`config.mk`:
```
export PLATFORM = asap7
export DESIGN_NAME = pio_address_shift_register
export DESIGN_NICKNAME = d
export VERILOG_FILES = /design/src/rtl/lvda_pkg.sv /design/src/rtl/pio_bit_counter.sv /design/src/rtl/pio_address_shift_register.sv
export SDC_FILE = /design/constraint.sdc
export NUM_CORES = 1
export LEC_CHECK = 0
export BUFFER_PORTS_ARGS = -buffer_cell BUFx2_ASAP7_75t_R
export CAP_MARGIN = 40
export CELL_PAD_IN_SITES_DETAIL_PLACEMENT = 0
export CELL_PAD_IN_SITES_GLOBAL_PLACEMENT = 1
export CORE_ASPECT_RATIO = 0.8
export CORE_MARGIN = 0.75
export CORE_UTILIZATION = 35
export CORNER = TC
export CTS_CLUSTER_SIZE = 25
export DETAILED_ROUTE_END_ITERATION = 10
export GPL_ROUTABILITY_DRIVEN = 0
export PLACE_DENSITY = 0.74
export SETUP_SLACK_MARGIN = 20.0
export SLEW_MARGIN = 20
export SYNTH_ARGS = -nofsm -noshare
export SYNTH_HDL_FRONTEND = slang
export SYNTH_SLANG_ARGS = --single-unit
```
`constraint.sdc`:
```
# times in ps, capacitances in fF
create_clock -name SIM_CLK -period 380 [get_ports SIM_CLK]
set_input_delay 38 -clock SIM_CLK [delete_from_list [all_inputs] [get_ports SIM_CLK]]
set_output_delay 38 -clock SIM_CLK [all_outputs]
set_load 5 [all_outputs]
```
`src/rtl/lvda_pkg.sv`:
```
// lvda_pkg
//   Shared definitions for the LVDA PIO address path.
//   - pio_state_e    : receive/hold FSM states
//   - LVDA_ADDR_BITS : default serial address width
//   - BIT_CNT_W      : width of the serial bit counter
//   - HOLD_CNT_W     : width of the ADV hold counter
package lvda_pkg;

  typedef enum logic [2:0] {
    ST_IDLE   = 3'd0,
    ST_SHIFT  = 3'd1,
    ST_PARITY = 3'd2,
    ST_LOAD   = 3'd3,
    ST_HOLD   = 3'd4
  } pio_state_e;

  localparam int LVDA_ADDR_BITS = 9;
  localparam int BIT_CNT_W      = 4;
  localparam int HOLD_CNT_W     = 4;

endpackage

```
`src/rtl/pio_bit_counter.sv`:
```
// pio_bit_counter
//   Loadable up/down counter with a terminal-count flag. Used once as the
//   serial bit counter (counting up) and once as the ADV hold counter
//   (counting down).
//   Ports:
//     clk_i      clock, rising edge
//     rst_i      synchronous active-high reset (count -> 0)
//     load_i     load load_val_i (wins over en_i)
//     load_val_i value to load
//     en_i       step the counter by one
//     down_i     step direction: 1 = decrement, 0 = increment
//     tc_val_i   terminal value to compare against
//     tc_o       high while the count equals tc_val_i
module pio_bit_counter #(
  parameter int W = 4
) (
  input  logic         clk_i,
  input  logic         rst_i,
  input  logic         load_i,
  input  logic [W-1:0] load_val_i,
  input  logic         en_i,
  input  logic         down_i,
  input  logic [W-1:0] tc_val_i,
  output logic         tc_o
);

  logic [W-1:0] cnt_q;
  logic [W-1:0] cnt_d;

  always_comb begin
    cnt_d = cnt_q;
    if (load_i) begin
      cnt_d = load_val_i;
    end else if (en_i) begin
      cnt_d = down_i ? (cnt_q - W'(1)) : (cnt_q + W'(1));
    end
  end

  always_ff @(posedge clk_i) begin
    if (rst_i) begin
      cnt_q <= '0;
    end else begin
      cnt_q <= cnt_d;
    end
  end

  assign tc_o = (cnt_q == tc_val_i);

endmodule

```
`src/rtl/pio_address_shift_register.sv`:
```
// pio_address_shift_register
//   Receives the serial PIO address word (MSB first, one bit per BSTB),
//   presents it as true/complement parallel levels and raises ADV for
//   HOLD_CYCLES clocks after each good frame.
//   Optional feature macro: LVDA_PIO_PARITY_CHECK_EN adds a trailing
//   odd-parity bit and the PERR pulse; undefined, PERR is tied low.
//   Ports:
//     SIM_CLK  clock, rising edge
//     SIM_RST  synchronous active-high reset
//     ASER     serial data, sampled when BSTB=1
//     BSTB     bit-time strobe
//     AFRM     frame start, qualifies bit 1 together with BSTB
//     ADR      held address, true form (MSB = bit 1)
//     ADRN     complement of ADR
//     ADV      address-valid window
//     PERR     one-cycle parity-error pulse
//   Handshake: there is no back-pressure. A bit is transferred in every
//   cycle where BSTB=1; AFRM&BSTB always restarts the frame from any state
//   that is collecting bits or holding ADV.
module pio_address_shift_register
  import lvda_pkg::*;
#(
  parameter int ADDR_BITS   = LVDA_ADDR_BITS,
  parameter int HOLD_CYCLES = 4
) (
  input  logic                 SIM_CLK,
  input  logic                 SIM_RST,
  input  logic                 ASER,
  input  logic                 BSTB,
  input  logic                 AFRM,
  output logic [ADDR_BITS-1:0] ADR,
  output logic [ADDR_BITS-1:0] ADRN,
  output logic                 ADV,
  output logic                 PERR
);

  pio_state_e state_q, state_d;
  logic [ADDR_BITS-1:0] shreg_q, shreg_d;
  logic [ADDR_BITS-1:0] adr_q, adr_d;

  logic frame_start;
  logic bc_load, bc_en, bc_tc;
  logic hc_load, hc_en, hc_tc;

`ifdef LVDA_PIO_PARITY_CHECK_EN
  logic perr_q, perr_d;
  logic parity_ok;
  // Odd parity over the address word plus the parity bit on ASER.
  assign parity_ok = ^{shreg_q, ASER};
`endif

  assign frame_start = AFRM & BSTB;

  // Bit counter: bc_tc marks the last address bit still to come.
  pio_bit_counter #(.W(BIT_CNT_W)) u_bit_cnt (
    .clk_i      (SIM_CLK),
    .rst_i      (SIM_RST),
    .load_i     (bc_load),
    .load_val_i (BIT_CNT_W'(1)),
    .en_i       (bc_en),
    .down_i     (1'b0),
    .tc_val_i   (BIT_CNT_W'(ADDR_BITS - 1)),
    .tc_o       (bc_tc)
  );

  // Hold counter: leaving HOLD as it steps from 1 to 0 gives exactly
  // HOLD_CYCLES cycles of ADV.
  pio_bit_counter #(.W(HOLD_CNT_W)) u_hold_cnt (
    .clk_i      (SIM_CLK),
    .rst_i      (SIM_RST),
    .load_i     (hc_load),
    .load_val_i (HOLD_CNT_W'(HOLD_CYCLES)),
    .en_i       (hc_en),
    .down_i     (1'b1),
    .tc_val_i   (HOLD_CNT_W'(1)),
    .tc_o       (hc_tc)
  );

  always_comb begin
    state_d = state_q;
    shreg_d = shreg_q;
    adr_d   = adr_q;
    bc_load = 1'b0;
    bc_en   = 1'b0;
    hc_load = 1'b0;
    hc_en   = 1'b0;
`ifdef LVDA_PIO_PARITY_CHECK_EN
    perr_d  = 1'b0;
`endif

    unique case (state_q)
      ST_IDLE: begin
        if (frame_start) begin
          shreg_d    = '0;
          shreg_d[0] = ASER;
          bc_load    = 1'b1;
          state_d    = ST_SHIFT;
        end
      end

      ST_SHIFT: begin
        if (frame_start) begin
          shreg_d    = '0;
          shreg_d[0] = ASER;
          bc_load    = 1'b1;
        end else if (BSTB) begin
          shreg_d = {shreg_q[ADDR_BITS-2:0], ASER};
          bc_en   = 1'b1;
          if (bc_tc) begin
`ifdef LVDA_PIO_PARITY_CHECK_EN
            state_d = ST_PARITY;
`else
            state_d = ST_LOAD;
`endif
          end
        end
      end

      ST_PARITY: begin
`ifdef LVDA_PIO_PARITY_CHECK_EN
        if (frame_start) begin
          shreg_d    = '0;
          shreg_d[0] = ASER;
          bc_load    = 1'b1;
          state_d    = ST_SHIFT;
        end else if (BSTB) begin
          if (parity_ok) begin
            state_d = ST_LOAD;
          end else begin
            perr_d  = 1'b1;
            state_d = ST_IDLE;
          end
        end
`else
        state_d = ST_IDLE;
`endif
      end

      ST_LOAD: begin
        adr_d   = shreg_q;
        hc_load = 1'b1;
        state_d = ST_HOLD;
      end

      ST_HOLD: begin
        if (frame_start) begin
          shreg_d    = '0;
          shreg_d[0] = ASER;
          bc_load    = 1'b1;
          state_d    = ST_SHIFT;
        end else begin
          hc_en = 1'b1;
          if (hc_tc) begin
            state_d = ST_IDLE;
          end
        end
      end

      default: state_d = ST_IDLE;
    endcase
  end

  always_ff @(posedge SIM_CLK) begin
    if (SIM_RST) begin
      state_q <= ST_IDLE;
      shreg_q <= '0;
      adr_q   <= '0;
`ifdef LVDA_PIO_PARITY_CHECK_EN
      perr_q  <= 1'b0;
`endif
    end else begin
      state_q <= state_d;
      shreg_q <= shreg_d;
      adr_q   <= adr_d;
`ifdef LVDA_PIO_PARITY_CHECK_EN
      perr_q  <= perr_d;
`endif
    end
  end

  assign ADR  = adr_q;
  assign ADRN = ~adr_q;
  // ADV is a pure decode of the state register, so it changes on the same
  // edge as ADR.
  assign ADV  = (state_q == ST_HOLD);

`ifdef LVDA_PIO_PARITY_CHECK_EN
  assign PERR = perr_q;
`else
  assign PERR = 1'b0;
`endif

endmodule

```
After elaboration in Yosys (flattened, before gate mapping):

Index checks and enable logic that the tools add are counted.

* register bits: 29
* output and inout bits: 20

* $add $sub $neg: 2
* eq/ne operators: 12
* multiplexer cells: 23
* bitwise logic cells: 2
* reductions and logical operators: 10

Operators with widths (number)
* $mux W9: 3
* $mux W3: 8
* $pmux W9 S2: 1
* $pmux W3 S4: 1
* $mux W1: 10
* $not A9 Y9: 1
* $ne A2 B2 Y1 const B: 4
* $reduce_bool A2 Y1: 3
* $reduce_or A2 Y1: 3
* $reduce_and A5 Y1: 1
* $add A4 B1 Y4 const B: 1
* $eq A4 B1 Y1 const B: 1
* $eq A4 B4 Y1 const B: 1
* $sub A4 B1 Y4 const B: 1
* $eq A3 B1 Y1 const B: 1
* $eq A3 B2 Y1 const B: 1
* $eq A3 B3 Y1 const B: 1
* $logic_not A3 Y1: 1
* $ne A3 B1 Y1 const B: 1
* $ne A3 B3 Y1 const B: 1
* $reduce_and A3 Y1: 1
* $reduce_or A3 Y1: 1
* $ne A2 B1 Y1 const B: 1
* $and A1 B1 Y1: 1

Longest topological paths before layout:

Gate-level depths: netlist of run 1.

* depth after elaboration: 5
* mapped depth: 5

Hierarchy:

A second synthesis of run 1 with hierarchy kept.

* cell total of the unflattened synthesis: 190
* area total of the unflattened synthesis: 24.611 um^2

Modules (own cells, without submodules)
* pio_address_shift_register: times used 1, cells each 110, area an instance 14.084 um^2, sequential area each 6.124 um^2
* pio_bit_counter: times used 2, cells each 40, area an instance 5.263 um^2, sequential area each 1.166 um^2

Worst setup path before layout of run 1:

No wires, ideal clock.

* kind: register -> register
* start: register state_q[0]
* end: register adr_q[0] (netlist: ADR[0])
* library setup time: 20.3 ps
* data arrival time: 195.4 ps
* slack: 164.4 ps
* stages on the path, launching flop included: 6
* cell sequence: DFFHQNx1 INVx1 AND3x1 BUFx6f BUFx3 OA211x2

* word-level cells in the longest chain between the ends: 1

Ends and longest elaborated chain
* start: declaration: RTL line pio_address_shift_register.sv:37 `pio_state_e state_q, state_d;`
* start signal: assignment: RTL line pio_address_shift_register.sv:172 `state_q <= state_d;`
* $eq A3 B2 Y1: RTL line pio_address_shift_register.sv:91 `unique case (state_q)`
* end signal: assignment: RTL line pio_address_shift_register.sv:174 `adr_q <= adr_d;`
* end: declaration: RTL line pio_address_shift_register.sv:39 `logic [ADDR_BITS-1:0] adr_q, adr_d;`

Every way passes these cells.
A chain may end at the register's enable or synchronous reset.

Worst setup path after layout of run 1:

* start: register state_q[0]
* end: register adr_q[8] (netlist: ADR[8])

Same word-level chain as after synthesis.

==> results of run 1 <==
## routing by layer
layer / part of all wire [%] / up-vias / track usage, %
M2: 43 / 723 / 11.8
M5: 4.2 / 0 / 1.99
M3: 46 / 60 / 9.83
M4: 7.1 / 18 / 2.02
M1: - / 557 / -
M7: 0 / - / 0
M6: 0 / 0 / 0
## final cells by class
type | count | area (um2)
Inverter | 22 | 0.962
Timing Repair Buffer | 23 | 1.68
Tap cell | 48 | 1.40
Tie cell | 1 | 0.0437
Clock buffer | 8 | 1.21
Fill cell | 277 | 31.1
Sequential cell | 29 | 8.46
Multi-Input combinational cell | 93 | 10.1
## placed cells by master (no fill, tap or decap)
cell type / count
DFFHQNx1: 29
BUFx2: 28
INVx1: 22
NAND2x1: 12
OA211x2: 11
NOR2x1: 10
AND4x1: 9
AO21x1: 8
OA21x2: 7
AND2x2: 6
AND2x4: 3
OR3x1: 3
AOI21x1: 3
AND3x1: 2
OR4x1: 2
AND5x1: 2
XOR2x2: 2
XNOR2x2: 2
BUFx10: 2
OR4x2: 1
NAND2x2: 1
AND5x2: 1
OA31x2: 1
OR2x2: 1
XNOR2x1: 1
NAND3x1: 1
OR5x1: 1
AOI211x1: 1
AND4x2: 1
AO21x2: 1
TIELOx1: 1
BUFx24: 1
## worst max-delay path by stage
stage | slack [ps] | endpoint | from | cells past startpoint
6_report | 119 | ADR[8] | state_q[0] | 3
5_1_grt | 109 | ADR[1] | state_q[0] | 3
2_1_floorplan | 164 | ADR[0] | state_q[0] | 5
4_1_cts | 119 | ADR[1] | state_q[0] | 3
3_3_place_gp | 124 | ADR[5] | state_q[0] | 3
3_5_place_dp | 119 | ADR[6] | state_q[0] | 3
## worst max-delay path, stage by stage, from the launching register on
cell,delay [ps]
DFFHQNx1,76
INVx1,27
AND3x1,88
OA211x2,51
## cells by family after synthesis
| family | count (synthesis) |
|---|---|
| AO/OA/AOI/OAI | 32 |
| XOR/XNOR | 5 |
| buffers and inverters | 29 |
| flip-flops | 29 |
| other | 1 |
| AND/OR/NAND/NOR | 56 |
## flip-flops by register name, summed over array words and instances (netlist names)
signal            count
ADR                   9
shreg_q               9
u_bit_cnt.cnt_q       4
u_hold_cnt.cnt_q      4
state_q               3
## power by group through the flow
stage	sequential, W	combinational [W]	clock, W
finish	0.0000915	0.0000119	0.0000946
global route	0.0000916	0.0000126	0.0000986
CTS	0.0000915	0.0000120	0.0000956
detailed placement	0.0000956	0.0000119	0
global placement	0.0000955	0.0000117	0
floorplan	0.0000954	0.0000103	0
## metrics by stage
| step | hold slack [ps] | instance area, um2 |
|---|---|---|
| finish | 4.10 | 23.8 |
| global route | 2.65 | 23.8 |
| CTS | 3.48 | 23.8 |
| detailed placement | 63.5 | 22.6 |
| global placement | 63.9 | 22.6 |
| floorplan | 42.9 | 20.3 |
==> impl_metrics.env, run 1 <==
export IMPL_outcome="finished, final reports clean"
export IMPL_grt_pass1_wl_um=551
export IMPL_seqPwrFrac_pct=46.2
export IMPL_detail_route_wl_per_cell_um=1.50
export IMPL_cts_sinks=29
export IMPL_peakVddDrop_uv=3340
export IMPL_path_class="register to register"
export IMPL_stdcell_count=224
export IMPL_std_cell_rows=24
export IMPL_grt_usage_pct=5.28
export IMPL_setup_viol=0
export IMPL_core_um2=54.9
export IMPL_die_w_um=10.0
export IMPL_yosys_warnings=1
export IMPL_synth_area_leaders="DFFHQNx1 (42%), OA211x2 (6.3%), NAND2x1 (5.2%)"
export IMPL_hold_path_end="shreg_q[0]"
export IMPL_h_tree_depth=2
export IMPL_critPathMaxFanout=19
export IMPL_power_switching_w=0.0000419
export IMPL_yosys_area_top_type_share_pct=41.7
export IMPL_drtIter0Drc=27
export IMPL_firstDrtPassIters=2
export IMPL_maxCapViolCount=0
export IMPL_slew_violations=0
export IMPL_hold_path_class="input port to register"
export IMPL_nets=180
export IMPL_io_pins=25
export IMPL_wl_um=336
export IMPL_max_freq_mhz=3830
export IMPL_synth_seq_area_share_pct=41.7
export IMPL_synthAdderAreaFrac_pct=0
export IMPL_synth_comb_area_leader="simple AND/OR/NAND/NOR gates"
export IMPL_hold_depth=3
export IMPL_setup_slack_ps=119
export IMPL_port_buffers=23
export IMPL_power_frac_clock_pct=47.8
export IMPL_finalCritPeriodShare_pct=68.7
export IMPL_crit_arrival_ps=299
export IMPL_floorplan_initialDensity_pct=36.9
export IMPL_crit_path_end_kind="register"
export IMPL_dp_cells=216
export IMPL_synth_fp_nets=157
export IMPL_synth_most_common_cell="DFFHQNx1"
export IMPL_rr_endpoint="ADR[8]"
export IMPL_finalCriticalPeriod_ps=261
export IMPL_cts_resized=0
export IMPL_slew_headroom_pct=51.7
export IMPL_grt_start_max_net_pins=20
export IMPL_vias=1358
export IMPL_syn_avg_cell_area_um2=0.133
export IMPL_cp_start_kind="register"
export IMPL_hold_start="ASER"
export IMPL_power_w=0.000198
export IMPL_routedLengthm2_um=143
export IMPL_cts_path_max_buffers=2
export IMPL_synth_simple_area_share_pct=28.2
export IMPL_synth_main_ff_cell="DFFHQNx1"
export IMPL_postCtsSetupBuffers=0
export IMPL_p_leak_nw=23.0
export IMPL_dr_wl_m3_um=154
export IMPL_postCtsHoldBufs=0
export IMPL_swShare_pct=21.2
export IMPL_yosys_register_bits=29
export IMPL_hold_violations=0
export IMPL_die_height_um=8.31
export IMPL_clkLatencyLatePin_ps=50
export IMPL_synth_xor_area_share_pct=4.03
export IMPL_syn_inst=152
export IMPL_syn_area_um2=20.3
export IMPL_synth_compound_area_share_pct=17.5
export IMPL_rr_startpoint="state_q[0]"
export IMPL_reg2reg_depth=3
export IMPL_viasPerCell=6.06
export IMPL_drive_gt1_share_pct=39.2
export IMPL_root_buffer="BUFx2"
export IMPL_cts_tree="built"
export IMPL_wl_m4_um=24
export IMPL_finish_utilization_pct=43.4
export IMPL_synthDistinctLibCells=32
export IMPL_ys_top_cells_by_count="DFFHQNx1 (29), INVx1 (22), NAND2x1 (12)"
export IMPL_num_antenna_cells=0
export IMPL_required_ps=418
export IMPL_cts_buffers=5
export IMPL_worst_pin_slew_ps=155
export IMPL_synth_async_sr_flop_share_pct=0
export IMPL_internal_power_w=0.000156
export IMPL_powerDensity_mw_per_mm2=8310
export IMPL_post_place_ws_ps=119
export IMPL_ff2ff_setup_slack_ps=119
export IMPL_synth_top_cell_by_area="DFFHQNx1"
export IMPL_route_antenna_remaining_nets=0
export IMPL_syn2layout_area_growth_pct=17.5
export IMPL_dieArea_um2=83.2
export IMPL_finalSetupTns_ps=0
export IMPL_fin_worst_skew_ps=5.69
export IMPL_grt_pass1_vias=1235
export IMPL_path_clk_slew_ps=30
export IMPL_drc=0
export IMPL_overflow=0
export IMPL_rsz0062_at_grt="false"
export IMPL_combPwrFrac_pct=6.0
export IMPL_hpwl_um=260
(Power assumes the default switching activity.)
==> inputs of run 2 (changes only) <==
--- a/config.mk
+++ b/config.mk
@@ -16,7 +16,7 @@
 export CTS_CLUSTER_SIZE = 25
 export DETAILED_ROUTE_END_ITERATION = 10
 export GPL_ROUTABILITY_DRIVEN = 0
-export PLACE_DENSITY = 0.74
+export PLACE_DENSITY = 0.77
 export SETUP_SLACK_MARGIN = 20.0
 export SLEW_MARGIN = 20
 export SYNTH_ARGS = -nofsm -noshare
==> constraint.sdc (replaced) <==
# times in ps, capacitances in fF
create_clock -name SIM_CLK -period 240 [get_ports SIM_CLK]
set_input_delay 24 -clock SIM_CLK [delete_from_list [all_inputs] [get_ports SIM_CLK]]
set_output_delay 24 -clock SIM_CLK [all_outputs]
set_load 5 [all_outputs]
==> impl_metrics.env, run 2 (synthesis results as in run 1) <==
export IMPL_outcome="finished, final reports clean"
export IMPL_detail_route_wl_per_cell_um=1.55
export IMPL_grtUsagem3_pct=10.8
export IMPL_firstDrtPassIters=4
export IMPL_h_tree_depth=2
export IMPL_cts_buffers=5
export IMPL_grt_start_max_net_pins=20
export IMPL_grt_busiest_layer="M2"
export IMPL_root_buffer="BUFx2"
export IMPL_route_antenna_remaining_nets=0
export IMPL_slew_headroom_pct=74.8
export IMPL_finalSetupTns_ps=0
export IMPL_fill_cells=270
export IMPL_max_freq_mhz=4530
export IMPL_hold_path_class="input port to register"
export IMPL_finalCriticalPeriod_ps=221
export IMPL_vias=1409
export IMPL_placed_cell_area_um2=22.9
export IMPL_rsz0062_at_grt="true"
export IMPL_critPathMaxFanout=8
export IMPL_p_leak_nw=25.5
export IMPL_hpwl_um=255
export IMPL_cts_path_max_buffers=2
export IMPL_fin_area_um2=25.1
export IMPL_peakVddDrop_uv=4220
export IMPL_port_buffers=23
export IMPL_overflow=0
export IMPL_viasPerCell=5.97
export IMPL_finish_utilization_pct=45.6
export IMPL_die_w_um=10.0
export IMPL_finalCritPeriodShare_pct=91.9
export IMPL_syn2layout_area_growth_pct=23.6
export IMPL_core_um2=54.9
export IMPL_fin_worst_skew_ps=4.61
export IMPL_required_ps=216
export IMPL_dp_cells=219
export IMPL_maxCapViolCount=0
export IMPL_drtIter0Drc=16
export IMPL_nets=192
export IMPL_path_clk_slew_ps=30
export IMPL_use_m2_pct=12.2
export IMPL_dieArea_um2=83.2
export IMPL_die_height_um=8.31
export IMPL_drc=0
export IMPL_cts_tree="built"
export IMPL_clkLatencyLatePin_ps=51
export IMPL_path_class="register to primary output"
export IMPL_wl_um=365
export IMPL_final_common_cell="BUFx2"
export IMPL_grt_pass1_wl_um=587
export IMPL_gr_usage_m4_pct=2.57
export IMPL_io_pins=25
export IMPL_num_antenna_cells=0
export IMPL_std_cell_rows=24
export IMPL_powerDensity_mw_per_mm2=12700
export IMPL_crit_path_end_kind="primary output"
export IMPL_crit_arrival_ps=197
export IMPL_floorplan_initialDensity_pct=36.9
export IMPL_grt_usage_pct=5.67
export IMPL_slew_violations=0
export IMPL_worst_pin_slew_ps=80.7
export IMPL_hold_violations=0
export IMPL_stdcell_count=236
export IMPL_setup_slack_ps=19.5
export IMPL_mostFrequentLayoutCells="BUFx2 (29), DFFHQNx1 (27), INVx1 (22)"
export IMPL_cp_start_kind="register"
export IMPL_setup_viol=0
export IMPL_cts_sinks=29
export IMPL_drive_gt1_share_pct=44.7
export IMPL_post_place_ws_ps=11.1
export IMPL_grt_pass1_vias=1343
==> run 2: layer usage <==
layer	wire, um	share of wire (%)
M2	155	42
M3	167	46
M4	32	8.8
M5	9	2.5
M6	0	0
M7	0	0
==> run 2: metrics by stage <==
stage,hold WS (ps),total power (W)
2_1_floorplan,28.9,0.000167
3_3_place_gp,48.9,0.000170
3_5_place_dp,49.1,0.000170
4_1_cts,5.43,0.000318
5_1_grt,4.61,0.000325
6_report,5.29,0.000317
==> run 2: worst max-delay path, cell delays in order (launching register included) <==
cell	delay, ps
DFFHQNx2	80
BUFx3	29
NOR2x1	11
BUFx3	25
==> run 2: power breakdown <==
group | leakage [nW] | internal (W) | switching [W]
clock | 1.67 | 0.0000970 | 0.0000533
combinational | 17.3 | 0.00000898 | 0.0000131
sequential | 6.47 | 0.000143 | 0.00000143
total | 25.5 | 0.000249 | 0.0000679
==> run 2: path summary, 6_finish.rpt <==
check | startpoint | endpoint | cells past startpoint | slack, ps
min reg2reg | shreg_q[0] | shreg_q[0] | 1 | 69
min | SIM_RST | state_q[2] | 3 | 5
max reg2reg | state_q[2] | state_q[1] | 4 | 20
max | state_q[2] | ADV | 3 | 19
==> run 2: cell type report <==
cell class	instances	area, um2	share of cell area, %
flip-flops and latches	29	8.49	33.9
clock buffers	8	1.21	4.83
multi-input cells	93	10.2	40.7
well taps	48	1.40	5.58
inverters	22	0.962	3.84
tie cells	1	0.0437	0.175
repair buffers	35	2.77	11.1
==> run 2: what timing repair did <==
action	CTS	global route
pin swaps	0	4
hold buffers	2	0
resized for setup	3	2
setup buffers	6	1
endpoints found under the hold margin	2	0
setup endpoints to repair	6	18
